`src/rtl/mem_arb_pkg.sv`:
```
// Shared types for the instruction/data memory port arbiter.
// Holds the response-owner encoding and the word/strobe widths.
package mem_arb_pkg;

  localparam int WORD_W = 32;
  localparam int STRB_W = 4;

  typedef enum logic [1:0] {
    OWN_NONE = 2'd0,
    OWN_I    = 2'd1,
    OWN_D_LD = 2'd2,
    OWN_D_ST = 2'd3
  } resp_own_e;

endpackage

```
`src/rtl/mem_arb_starve_ctr.sv`:
```
// Fetch starvation counter: counts consecutive cycles fetch loses.
// Ports: clk, rst_n, i_req, i_win in; force_i out (fetch must win now).
module mem_arb_starve_ctr #(
  parameter int STARVE_LIMIT = 4
) (
  input  logic clk,
  input  logic rst_n,
  input  logic i_req,
  input  logic i_win,
  output logic force_i
);

  localparam logic [7:0] LIMIT = 8'(STARVE_LIMIT);

  logic [7:0] cnt_q;
  logic [7:0] cnt_d;

  assign force_i = i_req && (cnt_q == LIMIT);

  // A forced win counts as a grant, so the counter clears on it.
  always_comb begin
    cnt_d = 8'd0;
    if (i_req && !i_win) begin
      cnt_d = cnt_q + 8'd1;
    end
  end

  always_ff @(posedge clk or negedge rst_n) begin
    if (!rst_n) begin
      cnt_q <= 8'd0;
    end else begin
      cnt_q <= cnt_d;
    end
  end

endmodule

```
`src/rtl/mem_port_arbiter.sv`:
```
// Shares one synchronous-read memory port between fetch (I) and LSU (D).
// Ports: i_* fetch side, d_* data side, mem_* RAM side; clk, rst_n.
// Optional: MEM_ARB_STARVE_GUARD_EN adds the fetch starvation guard.
module mem_port_arbiter
  import mem_arb_pkg::*;
#(
  parameter int ADDR_W       = 32,
  parameter int STARVE_LIMIT = 4
) (
  input  logic              clk,
  input  logic              rst_n,
  input  logic              i_req,
  input  logic [ADDR_W-1:0] i_addr,
  output logic              i_gnt,
  output logic              i_rvalid,
  output logic [WORD_W-1:0] i_rdata,
  input  logic              d_req,
  input  logic [ADDR_W-1:0] d_addr,
  input  logic              d_we,
  input  logic [STRB_W-1:0] d_wstrb,
  input  logic [WORD_W-1:0] d_wdata,
  output logic              d_gnt,
  output logic              d_rvalid,
  output logic [WORD_W-1:0] d_rdata,
  output logic              mem_req,
  output logic [ADDR_W-1:0] mem_addr,
  output logic              mem_we,
  output logic [STRB_W-1:0] mem_wstrb,
  output logic [WORD_W-1:0] mem_wdata,
  input  logic [WORD_W-1:0] mem_rdata
);

  logic      force_i;
  logic      i_win;
  logic      d_win;
  resp_own_e own_q;
  resp_own_e own_d;

`ifdef MEM_ARB_STARVE_GUARD_EN
  mem_arb_starve_ctr #(
    .STARVE_LIMIT(STARVE_LIMIT)
  ) u_starve (
    .clk    (clk),
    .rst_n  (rst_n),
    .i_req  (i_req),
    .i_win  (i_win),
    .force_i(force_i)
  );
`else
  // No guard: the limit is meaningless and D always beats I.
  assign force_i = (STARVE_LIMIT < 0);
`endif

  assign i_win = i_req && (!d_req || force_i);
  assign d_win = d_req && !i_win;

  // Grants and the port request are masked while reset is held.
  assign i_gnt   = rst_n && i_win;
  assign d_gnt   = rst_n && d_win;
  assign mem_req = rst_n && (i_req || d_req);

  always_comb begin
    mem_addr  = i_addr;
    mem_we    = 1'b0;
    mem_wstrb = '0;
    mem_wdata = '0;
    own_d     = OWN_NONE;
    unique case (1'b1)
      i_win: begin
        own_d = OWN_I;
      end
      d_win: begin
        mem_addr  = d_addr;
        mem_we    = d_we;
        mem_wstrb = d_we ? d_wstrb : '0;
        mem_wdata = d_wdata;
        own_d     = d_we ? OWN_D_ST : OWN_D_LD;
      end
      default: begin
        own_d = OWN_NONE;
      end
    endcase
  end

  always_ff @(posedge clk or negedge rst_n) begin
    if (!rst_n) begin
      own_q <= OWN_NONE;
    end else begin
      own_q <= own_d;
    end
  end

  assign i_rvalid = (own_q == OWN_I);
  assign d_rvalid = (own_q == OWN_D_LD) || (own_q == OWN_D_ST);
  assign i_rdata  = (own_q == OWN_I) ? mem_rdata : '0;
  assign d_rdata  = (own_q == OWN_D_LD) ? mem_rdata : '0;

endmodule

```
`config.mk`:
```
export PLATFORM = asap7
export DESIGN_NAME = mem_port_arbiter
export DESIGN_NICKNAME = d
export VERILOG_FILES = /design/src/rtl/mem_arb_pkg.sv /design/src/rtl/mem_arb_starve_ctr.sv /design/src/rtl/mem_port_arbiter.sv
export SDC_FILE = /design/constraint.sdc
export NUM_CORES = 1
export LEC_CHECK = 0
export BUFFER_PORTS_ARGS = -buffer_cell BUFx2_ASAP7_75t_R
export CORE_ASPECT_RATIO = 1.1
export CORE_MARGIN = 1.2
export CORE_UTILIZATION = 31
export CORNER = TC
export CTS_CLUSTER_SIZE = 20
export DETAILED_ROUTE_END_ITERATION = 10
export HOLD_SLACK_MARGIN = 15.0
export PLACE_DENSITY_LB_ADDON = 0.3
export SLEW_MARGIN = 20
export SYNTH_ARGS = -nofsm -noshare
export SYNTH_HDL_FRONTEND = slang
export SYNTH_SLANG_ARGS = --single-unit
export TNS_END_PERCENT = 20
```
`constraint.sdc`:
```
# times in ps, capacitances in fF
create_clock -name clk -period 420 [get_ports clk]
set_clock_uncertainty 10 [all_clocks]
set_input_delay 84 -clock clk [delete_from_list [all_inputs] [get_ports clk]]
set_output_delay 84 -clock clk [all_outputs]
set_load 3 [all_outputs]
```
### Word level (Yosys, flattened, before mapping)

Cells that the tools add are included.

| word-level totals | value |
|---|---|
| register bits | 2 |
| input port bits | 137 |
| output and inout port bits | 138 |
| logic and storage cells | 22 |

| operators by class | value |
|---|---|
| equal/unequal tests | 3 |
| multiplexer cells | 9 |
| reductions and logical operators | 9 |

Operators by type and width:

| kind | number |
|---|---|
| 32-bit 2-to-1 mux | 4 |
| 4-bit 2-to-1 mux | 2 |
| 1-bit logical AND | 5 |
| 2-bit equality test, second input constant | 2 |
| 2-bit one-hot mux with 2 select lines | 1 |
| 2-bit by 1-bit equality test with 1-bit output, second input constant | 1 |
| 1-bit logical NOT | 2 |
| 1-bit logical OR | 2 |
| 1-bit 2-to-1 mux | 2 |

### Logic depth before layout (Yosys ltp)

Gate-level depths: netlist (run 1).

| depth | value |
|---|---|
| word-level depth | 5 |
| mapped depth | 4 |

### Least setup slack after synthesis (run 1)

No wires, ideal clock.

| timing path | value |
|---|---|
| kind | in2out |
| start | in d_req |
| end | out mem_addr[0] |
| data arrival time | 169.4 ps |
| data required time | 326.0 ps |
| setup slack | 156.6 ps |
| cell stages on the path | 4 |
| buffers on the path | 2 |
| cell sequence | BUFx12f BUFx6f AND2x2 AO21x2 |

| between the ends | value |
|---|---|
| word-level cells in the longest chain between the ends | 5 |

Ends and longest elaborated chain:

| element | RTL line | RTL |
|---|---|---|
| start, declared | mem_port_arbiter.sv:17 | `input logic d_req,` |
| 1-bit logical NOT | mem_port_arbiter.sv:54 | `assign i_win = i_req && (!d_req \|\| force_i);` |
| 1-bit logical AND | mem_port_arbiter.sv:54 |  |
| 1-bit logical NOT | mem_port_arbiter.sv:55 | `assign d_win = d_req && !i_win;` |
| 1-bit logical AND * | mem_port_arbiter.sv:55 |  |
| 32-bit 2-to-1 mux * | mem_port_arbiter.sv:68 | `unique case (1'b1)` |
| end, declared | mem_port_arbiter.sv:26 | `output logic [ADDR_W-1:0] mem_addr,` |

Every way passes the cells marked *; elsewhere a longest branch is shown, timed or not.

### Worst setup path in the final report (run 1)

| timing path | value |
|---|---|
| start | in d_req |
| end | out mem_addr[11] |

Same word-level chain as after synthesis.

==> impl_metrics.json, run 1 <==
{
  "synthesis.area_per_instance_um2": 0.09586,
  "number_of_h_tree_branching_levels": 1,
  "grt_first_pass_wirelength_um": 1528,
  "cp_num_cells": 5,
  "outcome": "complete, no violations",
  "first_iter_violations": 63,
  "place_hpwl_um": 935.8,
  "rsz0062_at_grt": "no",
  "gpl.final_weighted_congestion": 0.5759,
  "netlist_instances": 200,
  "m3_length_um": 385,
  "yosysWarningCount": 1,
  "core_area_um2": 58.35,
  "n_antenna_cell": 0,
  "synth-seq-cells": 2,
  "route.m4.wl_um": 229,
  "crit_fanout": 36,
  "netlist-cell-type-count": 14,
  "worst_path_largest_cell_delay_ps": 41,
  "timing.critical_path.to_type": "output pin",
  "clock_sink_count": 2,
  "post_drt_wl_per_cell_um": 2.023,
  "timing_worst_slew_pin_value_ps": 109.2,
  "cts.repair_timing.setup_buffer_count": 0,
  "initial_core_util_pct": 32.86,
  "powerDensity_nw_per_um2": 3208,
  "tritoncts": "done",
  "report.final.slew_viol_count": 0,
  "total_buffers_and_inverters_traversed_by_the_critical_path": 3,
  "cpLargestDelayFamily": "buffers and inverters",
  "sequential_to_total_area_share_from_yosys_stat_pct": 3.954,
  "setup-violations-final": 0,
  "maximum_number_of_pins_on_one_net_before_global_route_repair": 37,
  "cell_repeated_most_along_the_worst_path": "BUFx2",
  "ios": 275,
  "hold_path.class": "primary input to async pin",
  "drv_cap": 0,
  "largest_reg_flops": 2,
  "top_regs": "own_q (2)",
  "globalRouteTotalUtil_pct": 11.46,
  "cell_by_cell_trace_of_the_critical_path": "BUFx2 -> BUFx6f -> AND2x2 -> AO21x2 -> BUFx2",
  "synth_commonest_cells": "AND3x1, AND2x2, AO21x2",
  "clk_path_buf_depth": 2,
  "layout-area-overhead-vs-synth_pct": 102.1,
  "finalSetupTns_ps": 0,
  "m2Wirelength_um": 295,
  "asyncSetResetFlopFracSynth_pct": 100.0,
  "die-area_um2": 105.4,
  "route.detailed.drc": 0,
  "cts_hold_repair.buffers": 0,
  "critical_path_data_required_time_ps": 326,
  "clkTransAtPathRegs_ps": 8,
  "achievable-frequency_mhz": 2885,
  "number_of_cts_inserted_buffers": 3,
  "fin_crit_sh_pct": 82.53,
  "regMostFlops": "own_q",
  "route.antenna.remaining_nets": 0,
  "layout.nets": 597,
  "grt_pass1_vias": 3023,
  "floorplan.die.height_um": 10.65,
  "final.hold.worst_slack_ps": 33.70,
  "critPathLaunchType": "primary input",
  "num_vias": 2997,
  "critical_path_class": "primary input to output pin",
  "cts.repair.resized": 0,
  "synthesis.area_um2": 19.17,
  "die-width_um": 9.898,
  "synth_most_common_cell": "AND3x1",
  "yosys.area.top_type_share_pct": 31.48,
  "power_leakage_nw": 37.20,
  "io_buffer_count": 274,
  "rows": 29,
  "grt_overflow_total": 0,
  "irDropWorstVdd_v": 0.0008027,
  "max_slew_margin_pct": 65.88,
  "hold_viol_final": 0,
  "clock_period_minus_worst_slack_ps": 346.6,
  "vias_per_cell": 5.808,
  "cts-root-buf": "BUFx2",
  "crit_slowest_cell": "BUFx6f",
  "worst-endpoint-arrival_ps": 253,
  "firstDrtPassIters": 3,
  "drive_gt1_share_pct": 83.84,
  "synth.top_cells.by_area": "AND3x1, AND2x2, AO21x2",
  "dominantRegCellSynth": "DFFASRHQNx1",
  "drt-total-wl_um": 1044,
  "yosysTopAreaCell": "AND3x1"
}
placed cells by master, fill, tap and decap left out, drive strengths merged:
master     count
INV            3
TIEHI          2
AO21          33
BUF          281
OA21           1
AND3          69
AND2          67
DFFASRHQN      2
report_power, final:
group          switching [mW]  internal [mW]
Clock                 0.00309        0.00712
Combinational          0.0523         0.0565
Sequential           0.000371        0.00485
metrics by stage:
step | total power [mW] | cell area, µm² | worst slack (ps) | utilization, % | std cells
CTS | 0.1254 | 38.74 | 75.78 | 66.39 | 516
global placement | 0.1142 | 38.52 | 79.14 | 66.02 | 513
global route | 0.1300 | 38.74 | 66.52 | 66.39 | 516
finish | 0.1243 | 38.74 | 73.39 | 66.39 | 516
floorplan | 0.07027 | 19.22 | 156.6 | - | 201
detailed placement | 0.1148 | 38.52 | 75.77 | 66.02 | 513
metal layers:
layer	global-route usage, %	vias up
M6	0	0
M5	8.206	2
M7	0	-
M1	-	1189
M4	11.71	132
M2	18.88	1321
M3	18.85	353
cell families after synthesis:
kind of cell	synth area share, %
AO/OA/AOI/OAI	18.02
buffers and inverters	15.74
flip-flops	3.954
other	0.2281
AND/OR/NAND/NOR	62.05
area by class of cell:
class | count | area, µm²
timing repair buffer | 278 | 20.38
clock buffer | 3 | 0.2187
inverter | 3 | 0.2479
tie | 2 | 0.08748
multi-input combinational | 170 | 15.35
fill | 371 | 19.61
sequential | 2 | 0.7582
tap | 58 | 1.691
path summary, 6_finish.rpt:
path / startpoint / to
setup / recovery: d_req / mem_addr[11]
hold / removal: rst_n / own_q[0]
max in group asynchronous: rst_n / own_q[1]
min in group clk: i_req / own_q[0]
Note: power is estimated with default switching activity, not from simulation.
==> run 2, diff against run 1 <==
--- a/config.mk
+++ b/config.mk
@@ -8,7 +8,7 @@
 export BUFFER_PORTS_ARGS = -buffer_cell BUFx2_ASAP7_75t_R
 export CORE_ASPECT_RATIO = 1.1
 export CORE_MARGIN = 1.2
-export CORE_UTILIZATION = 31
+export CORE_UTILIZATION = 29
 export CORNER = TC
 export CTS_CLUSTER_SIZE = 20
 export DETAILED_ROUTE_END_ITERATION = 10
==> constraint.sdc (replaced) <==
# times in ps, capacitances in fF
create_clock -name clk -period 330 [get_ports clk]
set_clock_uncertainty 10 [all_clocks]
set_input_delay 66 -clock clk [delete_from_list [all_inputs] [get_ports clk]]
set_output_delay 66 -clock clk [all_outputs]
set_load 3 [all_outputs]
==> run 2 against run 1 <==
  * Critical path depth did not move
  * Global-route usage fell by 0.86 points
  * Flip-flop and latch count did not move
  * Die area rose by 5.3%
  * Final cell count rose by 1.4%
  * Total power rose by 28%
  * Sequential share of layout area barely moved
  * Critical endpoint is now mem_addr[21]
==> impl_metrics.json, run 2 (synthesis results as in run 1) <==
{
  "initial_core_util_pct": 29.87,
  "power_leakage_nw": 37.47,
  "first_iter_violations": 133,
  "most_frequent_cells_in_the_layout": "BUFx2, AND3x1, AND2x2, AO21x2, BUFx3",
  "m2Wirelength_um": 267,
  "final.setup.worst_slack_ps": 17.43,
  "worst-endpoint-arrival_ps": 237,
  "gpl.final_weighted_congestion": 0.6257,
  "irDropWorstVdd_v": 0.001009,
  "timing_worst_slew_pin_value_ps": 107.9,
  "grt_pass1_vias": 2890,
  "die-width_um": 10.15,
  "regMostFlops": "own_q",
  "critical_path_class": "primary input to output pin",
  "rsz0062_at_grt": "no",
  "pre_cts_slack_ps": 19.99,
  "achievable-frequency_mhz": 3199,
  "n_antenna_cell": 0,
  "clock_period_minus_worst_slack_ps": 312.6,
  "number_of_cts_inserted_buffers": 3,
  "timing.critical_path.to_type": "output pin",
  "firstDrtPassIters": 3,
  "drv_cap": 0,
  "finalSetupTns_ps": 0,
  "total_buffers_and_inverters_traversed_by_the_critical_path": 3,
  "hold_path.class": "primary input to async pin",
  "report.final.slew_viol_count": 0,
  "final-instance-count-excl-fill": 523,
  "drive_gt1_share_pct": 83.95,
  "setup-violations-final": 0,
  "grt_overflow_total": 0,
  "critical_path_data_required_time_ps": 254,
  "cell_by_cell_trace_of_the_critical_path": "BUFx2 -> BUFx3 -> AND2x2 -> AO21x2 -> BUFx2",
  "globalRouteTotalUtil_pct": 10.60,
  "route.m4.wl_um": 251,
  "route.detailed.drc": 0,
  "clock_sink_count": 2,
  "ios": 275,
  "number_of_h_tree_branching_levels": 1,
  "critPathLaunchType": "primary input",
  "maximum_number_of_pins_on_one_net_before_global_route_repair": 35,
  "floorplan.die.height_um": 10.93,
  "cts.repair_timing.setup_buffer_count": 0,
  "die-area_um2": 110.9,
  "layout-area-overhead-vs-synth_pct": 104.0,
  "largest_reg_flops": 2,
  "max_slew_margin_pct": 66.30,
  "drt-total-wl_um": 1036,
  "cts-root-buf": "BUFx2",
  "crit_fanout": 23,
  "outcome": "complete, no violations",
  "layout.nets": 600,
  "crit_slowest_cell": "BUFx3",
  "fin_crit_sh_pct": 94.72,
  "route.antenna.remaining_nets": 0,
  "clkTransAtPathRegs_ps": 7,
  "io_buffer_count": 274,
  "cpLargestDelayFamily": "buffers and inverters",
  "m3_length_um": 391,
  "num_vias": 2961,
  "place_hpwl_um": 940.8,
  "rows": 31,
  "clk_path_buf_depth": 2,
  "dpl.cell_count": 519,
  "powerDensity_nw_per_um2": 4060,
  "hold_viol_final": 0,
  "tritoncts": "done",
  "core_area_um2": 64.18,
  "cell_repeated_most_along_the_worst_path": "BUFx2",
  "vias_per_cell": 5.662,
  "mostFrequentLayoutCell": "BUFx2",
  "post_drt_wl_per_cell_um": 1.981,
  "grt_first_pass_wirelength_um": 1500,
  "top_regs": "own_q (2)",
  "worst_path_largest_cell_delay_ps": 45
}
-- run 2: per-layer routing --
metal | track usage [%] | share of wire [%] | up-vias
M6 | 0.2375 | 0.19 | 0
M4 | 12.85 | 24 | 140
M2 | 16.15 | 26 | 1289
M3 | 17.39 | 38 | 335
M1 | - | - | 1195
M5 | 7.066 | 12 | 2
M7 | 0 | 0 | -
-- run 2: worst paths after layout --
path / slack (ps) / end / cells past startpoint / from
worst min-delay path: 32 / own_q[0] / 2 / rst_n
worst max-delay path: 17 / mem_addr[21] / 5 / d_req
max in group asynchronous: 263 / own_q[1] / 2 / rst_n
min in group clk: 48 / own_q[0] / 2 / i_req
-- run 2: repair_timing --
item                                   CTS  global route
hold buffers                             0             1
setup endpoints to repair                0             0
endpoints found under the hold margin    0             2
gates resized for setup                  0             0
-- run 2: report_power, final --
group          internal (mW)  switching, mW
Sequential           0.00618       0.000538
Clock                0.00905        0.00369
Combinational         0.0725         0.0668
-- run 2: final cells by class --
cell class | count | area, µm²
clock buffer | 3 | 0.2187
fill | 404 | 25.08
inverter | 3 | 0.2479
multi-input combinational | 170 | 15.35
sequential | 2 | 0.7582
tap | 62 | 1.808
tie | 2 | 0.08748
timing repair buffer | 281 | 20.63
-- run 2: metrics by stage --
step | util, % | hold slack [ps] | total power [mW] | area [µm²]
finish | 60.93 | 32.19 | 0.1588 | 39.10
global route | 60.93 | 30.34 | 0.1654 | 39.10
CTS | 60.81 | 15.59 | 0.1597 | 39.03
detailed placement | 60.47 | 50.86 | 0.1467 | 38.81
global placement | 60.47 | 50.75 | 0.1462 | 38.81
floorplan | - | 34.84 | 0.08943 | 19.22
==> run 3, diff against run 2 <==
--- a/config.mk
+++ b/config.mk
@@ -12,6 +12,7 @@
 export CORNER = TC
 export CTS_CLUSTER_SIZE = 20
 export DETAILED_ROUTE_END_ITERATION = 10
+export GPL_TIMING_DRIVEN = 0
 export HOLD_SLACK_MARGIN = 15.0
 export PLACE_DENSITY_LB_ADDON = 0.3
 export SLEW_MARGIN = 20
==> run 3 against run 2 <==
  * Die area is the same
  * Cell area rose by 5.6%
  * Via count rose by 2.3%
  * Final cell count is 3.4% higher
  * Largest power group unchanged
  * Core utilization is 3.4 points higher
  * Clock power increased by 3%
  * Critical path depth fell by 1
  * Non-clock buffer count increased by 18
  * Worst setup slack improved by 18 ps
  * Flip-flop and latch count did not move
==> impl_metrics.json, run 3 (synthesis results as in run 1) <==
{
  "outcome": "complete, no violations",
  "p_clk_share_pct": 7.8,
  "route.m4.wl_um": 253,
  "hold_viol_final": 0,
  "report.final.slew_viol_count": 0,
  "drt-total-wl_um": 1070,
  "critical_path_data_required_time_ps": 254,
  "cell_by_cell_trace_of_the_critical_path": "INVx2 -> BUFx3 -> AND3x1 -> BUFx2",
  "drive_gt1_share_pct": 84.55,
  "power.switching_fraction_pct": 43.76,
  "cts.repair_timing.setup_buffer_count": 0,
  "most_frequent_cells_in_the_layout": "BUFx2, AND3x1, AND2x2, AO21x2, BUFx3",
  "powerDensity_nw_per_um2": 4059,
  "worstHoldPathCells": 1,
  "m2Wirelength_um": 268,
  "timing_worst_slew_pin_value_ps": 56.09,
  "rows": 31,
  "cts_hold_repair.buffers": 0,
  "grt_pass1_vias": 3198,
  "clock_sink_count": 2,
  "layout-area-overhead-vs-synth_pct": 115.4,
  "power_leakage_nw": 40.34,
  "io_buffer_count": 274,
  "top_regs": "own_q (2)",
  "clk_path_buf_depth": 2,
  "largest_reg_flops": 2,
  "die-width_um": 10.15,
  "irDropWorstVdd_v": 0.0007930,
  "grt_first_pass_wirelength_um": 1596,
  "route.antenna.remaining_nets": 0,
  "worst_hold_path.endpoint": "own_q[1]",
  "core_area_um2": 64.18,
  "die-area_um2": 110.9,
  "tritoncts": "done",
  "clock_period_minus_worst_slack_ps": 295.0,
  "worst_path_largest_cell_delay_ps": 76,
  "fin_crit_sh_pct": 89.41,
  "number_of_h_tree_branching_levels": 1,
  "power.internal_mw": 0.09421,
  "cts.repair.resized": 0,
  "p_seq_share_pct": 4.0,
  "clkTransAtPathRegs_ps": 7,
  "fillCellCount": 400,
  "maximum_number_of_pins_on_one_net_before_global_route_repair": 11,
  "ios": 275,
  "drv_cap": 0,
  "post_drt_wl_per_cell_um": 1.978,
  "mostFrequentLayoutCell": "BUFx2",
  "rsz0062_at_grt": "no",
  "num_vias": 3029,
  "initial_core_util_pct": 29.87,
  "finalSetupTns_ps": 0,
  "hold_path.class": "primary input to flop",
  "logic_pwr_share_pct": 88.2,
  "net-switching-power_mw": 0.07333,
  "n_antenna_cell": 0,
  "worst-endpoint-arrival_ps": 219,
  "critPathLaunchType": "flop",
  "layout.nets": 618,
  "m3_length_um": 409,
  "grt_overflow_total": 0,
  "route.detailed.drc": 0,
  "final.hold.worst_slack_ps": 31.48,
  "vias_per_cell": 5.599,
  "max_slew_margin_pct": 82.47,
  "critical_path_class": "flop to output pin",
  "number_of_cts_inserted_buffers": 3,
  "gpl.final_weighted_congestion": 0.5861,
  "achievable-frequency_mhz": 3389,
  "crit_slowest_cell": "DFFASRHQNx1",
  "cts-root-buf": "BUFx2",
  "regMostFlops": "own_q",
  "timing.critical_path.to_type": "output pin",
  "crit_fanout": 10,
  "firstDrtPassIters": 2,
  "setup-violations-final": 0,
  "timing.hold.worst.start": "d_req",
  "globalRouteTotalUtil_pct": 11.14,
  "first_iter_violations": 131,
  "floorplan.die.height_um": 10.93,
  "place_hpwl_um": 982.2
}
==> run 3: changes by cell type in the layout (fill, tap and decap cells not counted), sizes merged <==
cell,delta
BUF,+18
==> run 3: worst max path at each step <==
stage	startpoint	to	slack, ps	cells past startpoint
after global placement	d_req	mem_addr[8]	53	6
after CTS	own_q[0]	i_rdata[25]	34	4
after floorplan	own_q[0]	i_rdata[10]	96	3
after global routing	own_q[0]	i_rdata[14]	25	4
after detailed placement	d_req	mem_addr[8]	52	6
final	own_q[0]	i_rdata[30]	35	4
==> run 3: power by group through the flow <==
stage | Clock (mW) | Combinational, mW | Sequential (mW)
after detailed placement | 0 | 0.148 | 0.00686
after global placement | 0 | 0.147 | 0.00687
after CTS | 0.0132 | 0.148 | 0.00680
after floorplan | 0 | 0.0827 | 0.00677
final | 0.0131 | 0.148 | 0.00678
after global routing | 0.0140 | 0.154 | 0.00684
==> run 3: cell type report <==
type	count	area [µm²]	share of cell area, %
Timing Repair Buffer	275	20.05	48.55
Multi-Input combinational cell	170	15.35	37.18
Buffer	24	2.770	6.709
Tap cell	62	1.808	4.379
Sequential cell	2	0.7582	1.836
Inverter	3	0.2479	0.6003
Clock buffer	3	0.2187	0.5297
Tie cell	2	0.08748	0.2119
==> run 3: per-stage QoR <==
stage	instances	setup WS (ps)	utilization [%]	total power [mW]	instance area, µm²
after floorplan	201	96.01	-	0.08943	19.22
after global placement	537	53.24	63.88	0.1538	41.00
after detailed placement	537	52.08	63.88	0.1550	41.00
after CTS	540	33.83	64.22	0.1684	41.22
after global routing	541	25.01	64.33	0.1747	41.29
final	541	34.96	64.33	0.1676	41.29
==> run 3: layer usage <==
layer / vias up / global-route usage (%)
M1: 1231 / -
M6: 4 / 0.5344
M4: 134 / 12.56
M2: 1331 / 16.78
M7: - / 0
M3: 325 / 18.65
M5: 4 / 7.880
==> run 3: worst max-delay path: cells and delay by family (launching register included) <==
family / cells / cell delay, ps
buf+inv: 3 / 81
flops: 1 / 76
simple gates: 1 / 28
